$ cat src/rtl/delaychain_sequencer_pkg.sv
// Shared definitions for the delay-chain measurement sequencer.
//   state_t          : sequencer FSM states
//   LAT_DEFAULT      : default register stages from chain_din to chain_dout
//   TRIAL_CYCLES     : cycles per trial at the default latency (LAT+2)
//   trial_cycles()   : per-trial cycle count for an arbitrary latency
package delaychain_pkg;

  typedef enum logic [2:0] {
    ST_IDLE,
    ST_FLUSH,
    ST_LAUNCH,
    ST_WAIT,
    ST_CHECK,
    ST_DONE
  } state_t;

  localparam int unsigned LAT_DEFAULT = 2;

  // One trial is LAUNCH + LAT WAIT cycles + CHECK.
  function automatic int unsigned trial_cycles(input int unsigned lat);
    return lat + 2;
  endfunction

  localparam int unsigned TRIAL_CYCLES = trial_cycles(LAT_DEFAULT);

endpackage

$ cat src/rtl/delaychain_sequencer_if.sv
// Control-side interface of the delay-chain sequencer.
//   start, mode, num_trials        : run request and its settings (master -> slave)
//   busy, done, trial_count,
//   fail_count                     : run status and results (slave -> master)
interface delaychain_sequencer_if #(
  parameter int unsigned TRIALS_W = 8,
  parameter int unsigned CNT_W    = 8
);
  logic                start;
  logic                mode;
  logic [TRIALS_W-1:0] num_trials;
  logic                busy;
  logic                done;
  logic [TRIALS_W-1:0] trial_count;
  logic [CNT_W-1:0]    fail_count;

  modport master (
    output start, mode, num_trials,
    input  busy, done, trial_count, fail_count
  );

  modport slave (
    input  start, mode, num_trials,
    output busy, done, trial_count, fail_count
  );
endinterface

$ cat src/rtl/delaychain_sequencer_sat_counter.sv
// Saturating up-counter.
//   clk, rst : clock, synchronous active-high reset
//   clr      : synchronous clear
//   en       : count enable; holds at all-ones once reached
//   count    : registered count value
module sat_counter #(
  parameter int unsigned W = 8
) (
  input  logic         clk,
  input  logic         rst,
  input  logic         clr,
  input  logic         en,
  output logic [W-1:0] count
);

  always_ff @(posedge clk) begin
    if (rst || clr) begin
      count <= '0;
    end else if (en && (count != '1)) begin
      count <= count + W'(1);
    end
  end

endmodule

$ cat src/rtl/delaychain_sequencer.sv
// Measurement sequencer for the inverter delay-chain test structure.
// A start pulse flushes the chain with 0, then runs num_trials trials that
// each toggle chain_din and check chain_dout exactly LAT+1 edges later.
//   clk, rst    : clock (shared with the chain), synchronous active-high reset
//   ctrl        : control interface (start/mode/num_trials in; busy/done/counts out)
//   chain_din   : registered data into the chain
//   chain_test  : registered test select into the chain (latched mode)
//   chain_dout  : chain output register, sampled only in CHECK
module delaychain_sequencer
  import delaychain_pkg::*;
#(
  parameter int unsigned LAT      = LAT_DEFAULT,
  parameter int unsigned TRIALS_W = 8,
  parameter int unsigned CNT_W    = 8
) (
  input  logic                   clk,
  input  logic                   rst,
  delaychain_sequencer_if.slave  ctrl,
  output logic                   chain_din,
  output logic                   chain_test,
  input  logic                   chain_dout
);

  localparam int unsigned TMR_W = $clog2(LAT + 2);

  state_t              state;
  logic [TMR_W-1:0]    timer;
  logic [TRIALS_W-1:0] num_lat;
  logic [TRIALS_W-1:0] trial_count;
  logic [TRIALS_W-1:0] trial_next;
  logic [CNT_W-1:0]    fail_count;
  logic                busy;
  logic                done;
  logic                accept;
  logic                fail;

  always_comb begin
    accept     = (state == ST_IDLE) && ctrl.start;
    fail       = (state == ST_CHECK) && (chain_dout != chain_din);
    trial_next = trial_count + TRIALS_W'(1);
  end

  always_ff @(posedge clk) begin
    if (rst) begin
      state       <= ST_IDLE;
      timer       <= '0;
      num_lat     <= '0;
      trial_count <= '0;
      chain_din   <= 1'b0;
      chain_test  <= 1'b0;
      busy        <= 1'b0;
      done        <= 1'b0;
    end else begin
      done <= 1'b0;
      case (state)
        ST_IDLE: begin
          if (ctrl.start) begin
            chain_test  <= ctrl.mode;
            num_lat     <= ctrl.num_trials;
            trial_count <= '0;
            chain_din   <= 1'b0;
            timer       <= TMR_W'(LAT);
            busy        <= 1'b1;
            state       <= ST_FLUSH;
          end
        end
        ST_FLUSH: begin
          if (timer == '0) begin
            if (num_lat == '0) begin
              done  <= 1'b1;
              state <= ST_DONE;
            end else begin
              state <= ST_LAUNCH;
            end
          end else begin
            timer <= timer - TMR_W'(1);
          end
        end
        ST_LAUNCH: begin
          // The edge leaving LAUNCH is the launch edge; CHECK samples LAT+1 edges later.
          chain_din <= ~chain_din;
          timer     <= TMR_W'(LAT - 1);
          state     <= ST_WAIT;
        end
        ST_WAIT: begin
          if (timer == '0) begin
            state <= ST_CHECK;
          end else begin
            timer <= timer - TMR_W'(1);
          end
        end
        ST_CHECK: begin
          trial_count <= trial_next;
          if (trial_next == num_lat) begin
            done  <= 1'b1;
            state <= ST_DONE;
          end else begin
            state <= ST_LAUNCH;
          end
        end
        ST_DONE: begin
          busy  <= 1'b0;
          state <= ST_IDLE;
        end
        default: state <= ST_IDLE;
      endcase
    end
  end

  sat_counter #(.W(CNT_W)) u_fail_cnt (
    .clk   (clk),
    .rst   (rst),
    .clr   (accept),
    .en    (fail),
    .count (fail_count)
  );

  assign ctrl.busy        = busy;
  assign ctrl.done        = done;
  assign ctrl.trial_count = trial_count;
  assign ctrl.fail_count  = fail_count;

endmodule

$ cat src/flat_wrapper.sv
// flat-port wrapper written by rule: the top's interface ports become plain ports
module delaychain_sequencer_flat import delaychain_pkg::*;
#(
  parameter int unsigned LAT      = LAT_DEFAULT,
  parameter int unsigned TRIALS_W = 8,
  parameter int unsigned CNT_W    = 8
)
  (clk, rst, chain_din, chain_test, chain_dout, ctrl_start, ctrl_mode, ctrl_num_trials, ctrl_busy, ctrl_done, ctrl_trial_count, ctrl_fail_count);
  delaychain_sequencer_if #(.TRIALS_W(TRIALS_W), .CNT_W(CNT_W)) ctrl_i ();
  input  logic clk;
  input  logic rst;
  output logic chain_din;
  output logic chain_test;
  input  logic chain_dout;
  input wire logic [$bits(ctrl_i.start)-1:0] ctrl_start;
  input wire logic [$bits(ctrl_i.mode)-1:0] ctrl_mode;
  input wire logic [$bits(ctrl_i.num_trials)-1:0] ctrl_num_trials;
  output wire logic [$bits(ctrl_i.busy)-1:0] ctrl_busy;
  output wire logic [$bits(ctrl_i.done)-1:0] ctrl_done;
  output wire logic [$bits(ctrl_i.trial_count)-1:0] ctrl_trial_count;
  output wire logic [$bits(ctrl_i.fail_count)-1:0] ctrl_fail_count;
  assign ctrl_i.start = ctrl_start;
  assign ctrl_i.mode = ctrl_mode;
  assign ctrl_i.num_trials = ctrl_num_trials;
  assign ctrl_busy = ctrl_i.busy;
  assign ctrl_done = ctrl_i.done;
  assign ctrl_trial_count = ctrl_i.trial_count;
  assign ctrl_fail_count = ctrl_i.fail_count;
  delaychain_sequencer #(.LAT(LAT), .TRIALS_W(TRIALS_W), .CNT_W(CNT_W)) u_core (.clk(clk), .rst(rst), .ctrl(ctrl_i), .chain_din(chain_din), .chain_test(chain_test), .chain_dout(chain_dout));
endmodule
$ cat config.mk
export PLATFORM = asap7
export DESIGN_NAME = delaychain_sequencer_flat
export DESIGN_NICKNAME = d
export VERILOG_FILES = /design/src/rtl/delaychain_sequencer_pkg.sv /design/src/rtl/delaychain_sequencer_if.sv /design/src/rtl/delaychain_sequencer_sat_counter.sv /design/src/rtl/delaychain_sequencer.sv /design/src/flat_wrapper.sv
export SDC_FILE = /design/constraint.sdc
export NUM_CORES = 1
export LEC_CHECK = 0
export BUFFER_PORTS_ARGS = -buffer_cell BUFx2_ASAP7_75t_R
export CORE_MARGIN = 0.5
export CORE_UTILIZATION = 61
export CORNER = WC
export CTS_CLUSTER_SIZE = 14
export DETAILED_ROUTE_END_ITERATION = 12
export GPL_ROUTABILITY_DRIVEN = 0
export PLACE_DENSITY = 0.86
export SYNTH_ARGS = -nofsm -noshare
export SYNTH_HDL_FRONTEND = slang
export SYNTH_SLANG_ARGS = --single-unit
$ cat constraint.sdc
# times in ps, capacitances in fF
create_clock -name clk -period 770 [get_ports clk]
set_clock_uncertainty 10 [all_clocks]
set_input_delay 77 -clock clk [delete_from_list [all_inputs] [get_ports clk]]
set_output_delay 77 -clock clk [all_outputs]
set_load 0.5 [all_outputs]
-- Word-level counts from Yosys, hierarchy flattened
Index checks and enable logic that the tools add are counted.
- add/subtract/negate cells: 3
- equality and inequality tests: 12
- multiplexer cells: 19
- bitwise logic cells: 1
- reduce and logical (&&, ||, !) cells: 18
- operators with widths (kind ; count):
    8-bit by 1-bit adder with 8-bit output, second input constant ; 2
    8-bit one-hot mux with 2 select lines ; 1
    3-bit two-way mux ; 5
    3-bit one-hot mux with 5 select lines ; 1
    8-bit == test ; 1
    8-bit zero test ; 1
    8-bit two-way mux ; 1
    8-bit inequality test, second input constant ; 1
    2-bit AND reduction ; 4
    3-bit by 2-bit == test with 1-bit output, second input constant ; 2
    3-bit == test, second input constant ; 2
    1-bit one-hot mux with 2 select lines ; 3
    2-bit one-hot mux with 3 select lines ; 1
    3-bit AND reduction ; 2
    2-bit nonzero test ; 3
    1-bit two-way mux ; 5
    2-bit two-way mux ; 2
    2-bit by 1-bit inequality test with 1-bit output, second input constant ; 2
    2-bit inequality test, second input constant ; 2
    3-bit by 1-bit == test with 1-bit output, second input constant ; 1
    1-bit logical AND ; 3
    3-bit zero test ; 1
    3-bit nonzero test ; 1
    2-bit zero test ; 1
    5 further kinds ; 5
- bits in registers: 33
- input port bits: 13
- output and inout port bits: 20
- logic and storage cells: 62

-- Depth between registers and ports, before layout
Gate-level depths: netlist of run 1.
- depth in word-level cells: 4
- depth in mapped cells: 8
- mapped depth without buffers: 5

-- By module
Synthesis of run 1 repeated with hierarchy kept, for this count alone.
- cell total of the unflattened synthesis: 247
- area, all modules: 30.283 sq um
- modules (own cells, without submodules) (module ; times used ; cells each ; area an instance (sq um) ; seq. area each (sq um)):
    delaychain_sequencer ; 1 ; 202 ; 24.655 ; 7.290
    sat_counter ; 1 ; 45 ; 5.628 ; 2.333

-- Worst setup path after synthesis of run 1
No wires, ideal clock.
- kind: register to register
- start point: reg u_core.trial_count[2] (netlist: u_core.ctrl.trial_count[2])
- end point: reg u_core.done (netlist: u_core.ctrl.done)
- setup time: 30.0 ps
- arrival time: 421.7 ps
- path slack: 308.3 ps
- stages on the path, launching flop included: 7
- buffers on the path: 1
- cells stage by stage: DFFHQNx1 OR4x1 BUFx6f OR3x2 XNOR2x1 OR5x2 NAND2x1
- cells in the longest elaborated chain, start to end: 4
- ends and longest elaborated chain (what ; line ; source):
    start: declaration ; delaychain_sequencer.sv:29 ; logic [TRIALS_W-1:0] trial_count;
    start signal: assignment ; delaychain_sequencer.sv:93 ; trial_count <= trial_next;
    8-bit by 1-bit adder with 8-bit output ; delaychain_sequencer.sv:40 ; trial_next = trial_count + TRIALS_W'(1);
    8-bit == test ; delaychain_sequencer.sv:94 ; if (trial_next == num_lat) begin
    1-bit two-way mux ; delaychain_sequencer.sv:94 ;
    1-bit one-hot mux with 2 select lines ; delaychain_sequencer.sv:55 ; case (state)
    end signal: assignment ; delaychain_sequencer.sv:52 ; done <= 1'b0;
    end signal: assignment ; delaychain_sequencer.sv:54 ; done <= 1'b0;
    end signal: assignment ; delaychain_sequencer.sv:95 ; done <= 1'b1;
    end: declaration ; delaychain_sequencer.sv:33 ; logic done;
Every way passes these cells.
A chain may end at the register's enable or synchronous reset.

-- Worst setup path after layout of run 1
- start point: reg u_core.state[2]
- end point: reg u_core.u_fail_cnt.count[5]
- cells in the longest elaborated chain, start to end: 3
- ends and longest elaborated chain (what ; line ; source):
    start: declaration ; delaychain_sequencer.sv:26 ; state_t state;
    start signal: assignment ; delaychain_sequencer.sv:45 ; state <= ST_IDLE;
    start signal: assignment ; delaychain_sequencer.sv:64 ; state <= ST_FLUSH;
    start signal: assignment ; delaychain_sequencer.sv:71 ; state <= ST_DONE;
    3-bit == test or 3-bit zero test (tied branches) ; delaychain_sequencer.sv:39, delaychain_sequencer.sv:38 ;
    1-bit logical AND (on tied branches) ; delaychain_sequencer.sv:39, delaychain_sequencer.sv:38 ;
    1-bit logical AND or 1-bit logical OR (tied branches) ; delaychain_sequencer_sat_counter.sv:19, delaychain_sequencer_sat_counter.sv:17 ;
    end signal: assignment ; delaychain_sequencer_sat_counter.sv:20 ; count <= count + W'(1);
    end: declaration ; delaychain_sequencer_sat_counter.sv:13 ; output logic [W-1:0] count
Several ways; a longest one is shown, not always the timed one.

==> flow_summary.ini, run 1 <==
[synth]
synth_fp_nets = 245
avgSynthCellArea_um2 = 0.122
synth_comb_area_leader = simple AND/OR/NAND/NOR gates
syn_area_um2 = 28.4
ys_seq_area_frac = 0.339
ys_ff_latch = 33
synth_compound_area_frac = 0.199
synth_area_leaders = DFFHQNx1, NAND2x1, OA211x2
synthAdderAreaFrac = 0
synth_xor_area_frac = 0.0858
yosysWarnings = 1
yosys.area.top_type_share = 0.339
synth.distinct_cells = 30
synth_top_cell_by_area = DFFHQNx1
yosys.area_share.simple = 0.272
syn_inst = 232

[floorplan]
fp-row-count = 25
core_region_area_um2 = 45.6
die_x_um = 7.82
start_util = 0.623
ios = 33
fp.dieArea_um2 = 61.2
die_h_um = 7.82

[cells_and_area]
antenna-diode-count = 0
multi_input_area_um2 = 15.8
register_area_um2 = 9.62
layout.nets = 263
final_common_cell = BUFx2
area_growth_pct = 10.9
layout_common_cells = BUFx2, DFFHQNx1, INVx1, NAND2x1, OA211x2
layout-drive-gt1-share = 0.390
fill_cells = 243

[routing]
viasPerCell = 6.67
wirelength_um = 469
wl_m2_um = 183
drc = 0
route.m4.wl_um = 34
first_iter_violations = 11
wl_per_cell_um = 1.56
top_layer_used = M5
m3_length_um = 237
firstDrtPassIters = 3
drtAntennaViolNets = 0
vias = 2009

[grt]
grt_pass1_wl_um = 784
grt_pass1_vias = 1906
overflow = 0
grt_usage = 0.104
grt_max_degree = 21

[clock_tree]
cts.sinks = 33
clkTransAtPathRegs_ps = 54
holdBufCountCts = 0
cts_tree = done
cts-root-buf = BUFx2
cts_buffers = 5
cts-resized-gates = 0
cts.path.max_buffers = 2
cts_setup_buffers = 0
htreeDepth = 2
clkLatencyLatePin_ps = 78

[run_status]
outcome = finished clean

[sta]
rsz0062_at_grt = false
final_hold_viol_count = 0
maxSlewHeadroom = 0.248
fin_setup_tns_ps = 0
period_needed_ps = 554
tightest_slew_ps = 241
fmax_ghz = 1.80
min_period_over_period = 0.720
setup_viol = 0
final_max_slew_viol_count = 0

[critical_path]
critPathCaptureType = flip-flop
worst_setup_path_start_kind = flip-flop
cp_data_required_time_ps = 837
critPathArrivalTime_ps = 621
path_class = reg2reg
path_max_fanout = 20

[power]
switching_share = 0.328
p_sw_uw = 50.1
clkPwrFrac = 0.210
p_int_uw = 102
power_density_nw_per_um2 = 4860
power.total_uw = 153
p_seq_frac = 0.398
peakVddDrop_mv = 1.43
power.static_leakage_nw = 398
combPwrFrac = 0.392

[placement]
dp_hpwl_um = 338
portBuffers = 32

[worst_hold_path]
hold_class = in2reg

[job]
max_cap_viol_count = 0
power by group through the flow:
stage | Sequential (mW) | Clock [mW] | Combinational [mW]
after floorplan | 0.0586 | 0 | 0.0607
after global placement | 0.0625 | 0 | 0.0587
after detailed placement | 0.0625 | 0 | 0.0592
after CTS | 0.0606 | 0.0324 | 0.0598
after global routing | 0.0613 | 0.0337 | 0.0630
final | 0.0608 | 0.0321 | 0.0599
routing by layer:
layer  vias to the layer above  global-route usage
M1                         811                   -
M5                           0              0.0346
M7                           -                   0
M2                        1072               0.227
M4                          23              0.0379
M6                           0                   0
M3                         103               0.206
critical path: stages, from the launching register on:
cell      delay [ps]
DFFHQNx1         140
INVx1             71
OR4x1            150
AND2x2            82
OA211x2           64
AO21x1            34
logic make-up after synthesis:
logic type / Yosys count
simple gates: 84
compound gates: 50
buf+inv: 50
flops: 33
xor+xnor: 15
final cells by class:
class / instances / area share
timing repair buffer: 32 / 0.0741
sequential: 33 / 0.306
multi-input combinational: 149 / 0.502
tap: 50 / 0.0463
clock inverter: 1 / 0.00232
clock buffer: 7 / 0.0292
inverter: 29 / 0.0403
sequential cells by signal (all words and copies together) (netlist names):
signal and flops:
u_core.ctrl.busy 1, u_core.chain_din 1, u_core.state 3, u_core.chain_test 1, u_core.timer 2, u_core.u_fail_cnt.count 8, u_core.ctrl.done 1, u_core.num_lat 8
u_core.ctrl.trial_count 8
Yosys cell counts (all sizes together):
master and count:
OAI21 4, OA22 1, AND4 4, XNOR2 10, AND2 11, OR2 4
AND3 12, AND5 1, AO32 2, OR3 10, OR4 6, AO221 3
AO21 8, NAND2 25, OR5 4, AOI21 5, OA31 1, OA21 12
DFFHQN 33, AO22 1, NOR2 7, OA211 13, INV 29, XOR2 5
BUF 21
final timing paths:
| kind | start | endpoint | slack, ps | depth (start not counted) |
|---|---|---|---|---|
| worst max-delay path | u_core.state[2]$_SDFFE_PP0P_ | u_core.u_fail_cnt.count[5]$_SDFFE_PP0P_ | 216 | 5 |
| worst max register to register | u_core.state[2]$_SDFFE_PP0P_ | u_core.u_fail_cnt.count[5]$_SDFFE_PP0P_ | 216 | 5 |
| worst min register to register | u_core.ctrl.trial_count[7]$_SDFFE_PP0P_ | u_core.ctrl.trial_count[7]$_SDFFE_PP0P_ | 102 | 2 |
| worst min-delay path | rst | u_core.ctrl.trial_count[4]$_SDFFE_PP0P_ | 24 | 2 |
per-stage QoR:
stage	utilization	setup slack [ps]	hold WS, ps	std cells	area [um^2]
6_report	0.691	216	23.6	301	31.5
2_1_floorplan	-	308	96.6	232	28.4
3_5_place_dp	0.669	228	103	293	30.5
4_1_cts	0.691	218	22.8	301	31.5
3_3_place_gp	0.669	233	101	293	30.5
5_1_grt	0.691	199	18.8	301	31.5
(Power assumes the default switching activity.)
==> run 2, diff against run 1 <==
--- a/config.mk
+++ b/config.mk
@@ -5,14 +5,15 @@
 export SDC_FILE = /design/constraint.sdc
 export NUM_CORES = 1
 export LEC_CHECK = 0
+export ABC_AREA = 1
 export BUFFER_PORTS_ARGS = -buffer_cell BUFx2_ASAP7_75t_R
 export CORE_MARGIN = 0.5
-export CORE_UTILIZATION = 61
+export CORE_UTILIZATION = 58
 export CORNER = WC
 export CTS_CLUSTER_SIZE = 14
 export DETAILED_ROUTE_END_ITERATION = 12
 export GPL_ROUTABILITY_DRIVEN = 0
-export PLACE_DENSITY = 0.86
+export PLACE_DENSITY = 0.82
 export SYNTH_ARGS = -nofsm -noshare
 export SYNTH_HDL_FRONTEND = slang
 export SYNTH_SLANG_ARGS = --single-unit
==> constraint.sdc (replaced) <==
# times in ps, capacitances in fF
create_clock -name clk -period 580 [get_ports clk]
set_clock_uncertainty 10 [all_clocks]
set_input_delay 58 -clock clk [delete_from_list [all_inputs] [get_ports clk]]
set_output_delay 58 -clock clk [all_outputs]
set_load 0.5 [all_outputs]
==> run 2 against run 1 <==
Effect of this change:
- sequential power rose by 51%
- routed wire length rose by 3.8%
- critical endpoint is now u_core.ctrl.done$_SDFF_PP0_
- highest routed layer unchanged
- final cell count rose by 12%
- clock power rose by 35%
- maximum frequency rose by 14%
==> flow_summary.ini, run 2 <==
[synth]
synth_most_common_cell = INVx1
yosysWarnings = 1
synth_area_leaders = DFFHQNx1, OA21x2, AOI21x1
synth.distinct_cells = 32
synth_ff_type = DFFHQNx1
syn_area_um2 = 30.3
synth_top_cell_by_area = DFFHQNx1
syn_inst = 246
synth_common_cells = INVx1, DFFHQNx1, OA21x2
ys_seq_area_frac = 0.318
avgSynthCellArea_um2 = 0.123
synthArstFlopShare = 0
synth_fp_nets = 259
ys_ff_latch = 33
yosys.area.top_type_share = 0.318

[routing]
route.m4.wl_um = 32
viasPerCell = 6.09
first_iter_violations = 26
wl_m2_um = 203
drtAntennaViolNets = 0
wirelength_um = 487
drc = 0
firstDrtPassIters = 3
wl_per_cell_um = 1.45
vias = 2045
m3_length_um = 236

[clock_tree]
htreeDepth = 2
cts_setup_buffers = 0
cts_buffers = 5
cts.path.max_buffers = 2
cts_tree = done
clkTransAtPathRegs_ps = 53
cts-resized-gates = 0
cts-root-buf = BUFx2
clkLatencyLatePin_ps = 80
cts.sinks = 33

[critical_path]
path_class = reg2reg
critPathArrivalTime_ps = 533
critPathCaptureType = flip-flop
ff2ff_path_depth = 8
reg2reg_slack_ps = 95
path_max_fanout = 8
cp_data_required_time_ps = 629
r2r_start = u_core.ctrl.trial_count[0]$_SDFFE_PP0P_
r2r-end = u_core.ctrl.done$_SDFF_PP0_
worst_setup_path_start_kind = flip-flop

[cells_and_area]
layout-drive-gt1-share = 0.412
area_growth_pct = 13.9
stdcell_count = 336
final_common_cell = BUFx2
layout.nets = 296
reg.largest.list = u_core.ctrl.trial_count: 8 flops, u_core.num_lat: 8 flops, u_core.u_fail_cnt.count: 8 flops
fill_cells = 280
antenna-diode-count = 0
layout_common_cells = BUFx2, INVx1, DFFHQNx1, OA21x2

[power]
peakVddDrop_mv = 2.45
power_density_nw_per_um2 = 7470
power.static_leakage_nw = 433
p_sw_uw = 100
p_seq_frac = 0.356
switching_share = 0.390
p_int_uw = 157
combPwrFrac = 0.476
clkPwrFrac = 0.168

[sta]
final_hold_viol_count = 0
rsz0062_at_grt = false
fin_setup_tns_ps = 0
min_period_over_period = 0.835
fmax_ghz = 2.06
setup_viol = 0
period_needed_ps = 485
tightest_slew_ps = 171
maxSlewHeadroom = 0.465
final_max_slew_viol_count = 0

[placement]
portBuffers = 32
placed_cells = 318
dp_hpwl_um = 371

[worst_hold_path]
min_to = u_core.chain_test$_SDFFE_PP0P_
hold_class = in2reg
whs_path_depth = 3
worstHoldStart = ctrl_mode

[floorplan]
core_region_area_um2 = 50.4
ios = 33
die_x_um = 8.23
fp-row-count = 26
fp.dieArea_um2 = 67.7
start_util = 0.601
die_h_um = 8.23

[grt]
grt_pass1_vias = 1939
grt_usage = 0.0960
overflow = 0
grt_pass1_wl_um = 817
grt_max_degree = 17

[job]
max_cap_viol_count = 0

[run_status]
outcome = finished clean
==> run 2: cell types whose count changed after synthesis, moves of 5 or more <==
cell	delta
OR4x1	-6
BUFx2	-11
NAND2x1	-9
NOR2x1	+10
OA211x2	-7
OA21x2	+9
OR3x1	-6
INVx1	+8
AOI21x1	+12
XNOR2x2	-6
INVx2	+7
NAND3x1	+5
==> run 2: timing repair <==
action	4_1_cts	5_1_grt
hold endpoints to repair	9	1
setup endpoints to repair	0	0
hold buffers	9	1
==> run 2: worst max-delay path by stage <==
stage	slack, ps	cells after the start	endpoint	from
6_report	95	8	u_core.ctrl.done$_SDFF_PP0_	u_core.ctrl.trial_count[0]$_SDFFE_PP0P_
5_1_grt	75	8	u_core.ctrl.done$_SDFF_PP0_	u_core.ctrl.trial_count[0]$_SDFFE_PP0P_
4_1_cts	95	8	u_core.ctrl.done$_SDFF_PP0_	u_core.ctrl.trial_count[0]$_SDFFE_PP0P_
3_5_place_dp	103	8	u_core.ctrl.done$_SDFF_PP0_	u_core.ctrl.trial_count[0]$_SDFFE_PP0P_
3_3_place_gp	113	10	u_core.state[1]$_SDFFE_PP0P_	u_core.ctrl.trial_count[0]$_SDFFE_PP0P_
2_1_floorplan	158	9	u_core.u_fail_cnt.count[3]$_SDFFE_PP0P_	u_core.state[2]$_SDFFE_PP0P_
==> run 2: per-stage QoR <==
stage	total power [mW]	hold slack [ps]	worst slack [ps]	utilization	instance area [um^2]
final	0.258	21.7	95.4	0.684	34.5
after global routing	0.266	15.2	74.6	0.684	34.5
after CTS	0.258	1.27	95.1	0.683	34.4
after detailed placement	0.216	90.7	103	0.650	32.8
after global placement	0.214	89.3	113	0.650	32.8
after floorplan	0.210	65.1	158	-	30.3
==> run 2: power groups by stage <==
| stage | Clock (mW) | Sequential (mW) | Combinational, mW |
|---|---|---|---|
| after floorplan | 0 | 0.0874 | 0.123 |
| after global placement | 0 | 0.0940 | 0.120 |
| after detailed placement | 0 | 0.0943 | 0.122 |
| after CTS | 0.0434 | 0.0917 | 0.123 |
| after global routing | 0.0448 | 0.0928 | 0.128 |
| final | 0.0433 | 0.0916 | 0.123 |
==> run 2: critical path: stages, from the launching register on <==
cell	delay, ps
DFFHQNx1	150
NOR2x2	70
NAND2x1	55
OAI21x1	27
NAND2x1	23
XOR2x2	47
NOR3x1	27
NAND3x1	29
AOI21x1	23
==> run 2: kinds of logic after synthesis <==
family | share of synthesized area
and+or+nand+nor | 0.265
AOI/OAI and AO/OA | 0.259
buffers and inverters | 0.117
xor gates and xnor gates | 0.0424
DFF | 0.318
==> run 2: cell type report <==
cell class / count / area, um^2 / share of cell area
multi-input combinational: 155 / 17.1 / 0.497
sequential: 33 / 9.62 / 0.279
timing repair buffer: 43 / 3.13 / 0.0909
inverter: 45 / 2.10 / 0.0609
tap: 52 / 1.52 / 0.0440
clock buffer: 7 / 0.919 / 0.0266
clock inverter: 1 / 0.0729 / 0.00211
==> run 2: routing by layer <==
layer,vias to the layer above,part of all wire,GRT usage
M7,-,0,0
M6,0,0,0
M5,0,0.031,0.0368
M4,18,0.066,0.0314
M3,83,0.48,0.190
M2,1079,0.42,0.209
M1,865,-,-
==> run 3, diff against run 2 <==
--- a/config.mk
+++ b/config.mk
@@ -5,15 +5,15 @@
 export SDC_FILE = /design/constraint.sdc
 export NUM_CORES = 1
 export LEC_CHECK = 0
-export ABC_AREA = 1
+export ABC_AREA = 0
 export BUFFER_PORTS_ARGS = -buffer_cell BUFx2_ASAP7_75t_R
 export CORE_MARGIN = 0.5
-export CORE_UTILIZATION = 58
+export CORE_UTILIZATION = 57
 export CORNER = WC
 export CTS_CLUSTER_SIZE = 14
 export DETAILED_ROUTE_END_ITERATION = 12
 export GPL_ROUTABILITY_DRIVEN = 0
-export PLACE_DENSITY = 0.82
+export PLACE_DENSITY = 0.81
 export SYNTH_ARGS = -nofsm -noshare
 export SYNTH_HDL_FRONTEND = slang
 export SYNTH_SLANG_ARGS = --single-unit
==> constraint.sdc (replaced) <==
# times in ps, capacitances in fF
create_clock -name clk -period 504 [get_ports clk]
set_clock_uncertainty 10 [all_clocks]
set_input_delay 50.4 -clock clk [delete_from_list [all_inputs] [get_ports clk]]
set_output_delay 50.4 -clock clk [all_outputs]
set_load 0.5 [all_outputs]
==> run 3 against run 2 <==
Effect of this change:
- global-route usage grew 0.13 points
- register-to-register slack lost 72 ps
- non-clock buffer count grew 9
- worst setup slack lost 72 ps
- combinational power shrank 23%
- hold slack lost 15 ps
- die area shrank 4.1%
- first-iteration DRC count grew 15%
- clock power shrank 22%
- critical endpoint is now u_core.state[0]$_SDFFE_PP0P_
==> flow_summary.ini, run 3 (same netlist as run 1, synthesis figures left out) <==
[cells_and_area]
layout.nets = 283
stdcell_count = 321
area_growth_pct = 14.8
layout_common_cells = BUFx2, DFFHQNx1, INVx1, NAND2x1, OA211x2
antenna-diode-count = 0
reg.largest.list = u_core.ctrl.trial_count: 8 flops, u_core.num_lat: 8 flops, u_core.u_fail_cnt.count: 8 flops
final_common_cell = BUFx2
fill_cells = 265
layout-drive-gt1-share = 0.435
final_area_um2 = 32.6
postLayoutCoreUtil = 0.693

[clock_tree]
cts.path.max_buffers = 2
holdBufCountCts = 1
cts_tree = done
htreeDepth = 2
clkTransAtPathRegs_ps = 50
cts-root-buf = BUFx2
clkLatencyLatePin_ps = 77
cts-resized-gates = 0
cts_buffers = 5
cts.sinks = 33
cts_setup_buffers = 0

[grt]
grt_max_degree = 20
grt_pass1_vias = 1963
grt_usage = 0.0973
grtUsagem3 = 0.197
grt_pass1_wl_um = 817
overflow = 0
gr-max-usage-layer = M2
use_m2 = 0.214
use_m4 = 0.0278

[power]
power.static_leakage_nw = 413
peakVddDrop_mv = 1.54
power_density_nw_per_um2 = 6760
power.total_uw = 220

[critical_path]
worst_setup_path_start_kind = flip-flop
cp_data_required_time_ps = 550
r2r-end = u_core.state[0]$_SDFFE_PP0P_
max_stage_delay_ps = 114
ff2ff_path_depth = 5
path_class = reg2reg
slowest_stage = DFFHQNx1
critPathArrivalTime_ps = 527
reg2reg_slack_ps = 23
path_max_fanout = 7
critPathCaptureType = flip-flop
crit_path_end = u_core.state[0]$_SDFFE_PP0P_
cp_cell_sequence = OR4x1 > OR3x2 > XNOR2x1 > OR5x2 > NAND2x1
cp-startpoint = u_core.ctrl.trial_count[0]$_SDFFE_PP0P_
r2r_start = u_core.ctrl.trial_count[0]$_SDFFE_PP0P_

[routing]
firstDrtPassIters = 3
viasPerCell = 6.57
wl_per_cell_um = 1.51
first_iter_violations = 30
drc = 0
drtAntennaViolNets = 0
wirelength_um = 486
vias = 2108

[placement]
placed_cells = 304
post-place-ws_ps = 35.6
place_area_um2 = 31.3
portBuffers = 32
dp_hpwl_um = 355

[sta]
maxSlewHeadroom = 0.607
holdWs_ps = 6.57
setup_viol = 0
fin_setup_tns_ps = 0
rsz0062_at_grt = false
period_needed_ps = 481
final_hold_viol_count = 0
min_period_over_period = 0.954
tightest_slew_ps = 126
finalWorstSetupSlack_ps = 23.0
fmax_ghz = 2.08
final_max_slew_viol_count = 0

[floorplan]
ios = 33
die_h_um = 8.06
fp-row-count = 25
die_x_um = 8.06
core_region_area_um2 = 47.0
start_util = 0.603
fp.dieArea_um2 = 64.9

[run_status]
outcome = finished clean

[job]
max_cap_viol_count = 0

[worst_hold_path]
worstHoldStart = ctrl_num_trials[2]
whs_path_depth = 2
hold_class = in2reg
==> run 3: metal layers <==
layer  routed length, um  up-vias
M5                    14        0
M4                    44       24
M1                     -      851
M2                   185     1116
M7                     0        -
M6                     0        0
M3                   241      117
==> run 3: report_power, final <==
| group | switching [mW] | total (mW) | internal (mW) |
|---|---|---|---|
| logic | 0.0427 | 0.0949 | 0.0519 |
| registers | 0.0126 | 0.0916 | 0.0790 |
| clock network | 0.0208 | 0.0337 | 0.0129 |
| total | 0.0760 | 0.220 | 0.144 |
==> run 3: how the worst min path moves through the flow <==
stage               slack [ps]                                       to
floorplan                   79  u_core.ctrl.trial_count[7]$_SDFFE_PP0P_
global placement            92  u_core.ctrl.trial_count[3]$_SDFFE_PP0P_
detailed placement          92  u_core.ctrl.trial_count[5]$_SDFFE_PP0P_
CTS                          4           u_core.num_lat[6]$_SDFFE_PP0P_
global route               0.5           u_core.num_lat[2]$_SDFFE_PP0P_
finish                       7           u_core.num_lat[2]$_SDFFE_PP0P_
==> run 3: final cells by class <==
cell class                      instances  area (um^2)  share of cell area
Timing Repair Buffer                   52         3.79               0.116
Tap cell                               50         1.46              0.0448
Clock buffer                            7        0.554              0.0170
Clock inverter                          1       0.0729             0.00224
Multi-Input combinational cell        149         15.8               0.485
Sequential cell                        33         9.62               0.295
Inverter                               29         1.27              0.0389
==> run 3: critical path: cells and delay by family, from the launching register on <==
| kind | cells | cell delay, ps |
|---|---|---|
| XOR/XNOR | 1 | 39 |
| flip-flops | 1 | 114 |
| AND/OR/NAND/NOR | 4 | 294 |
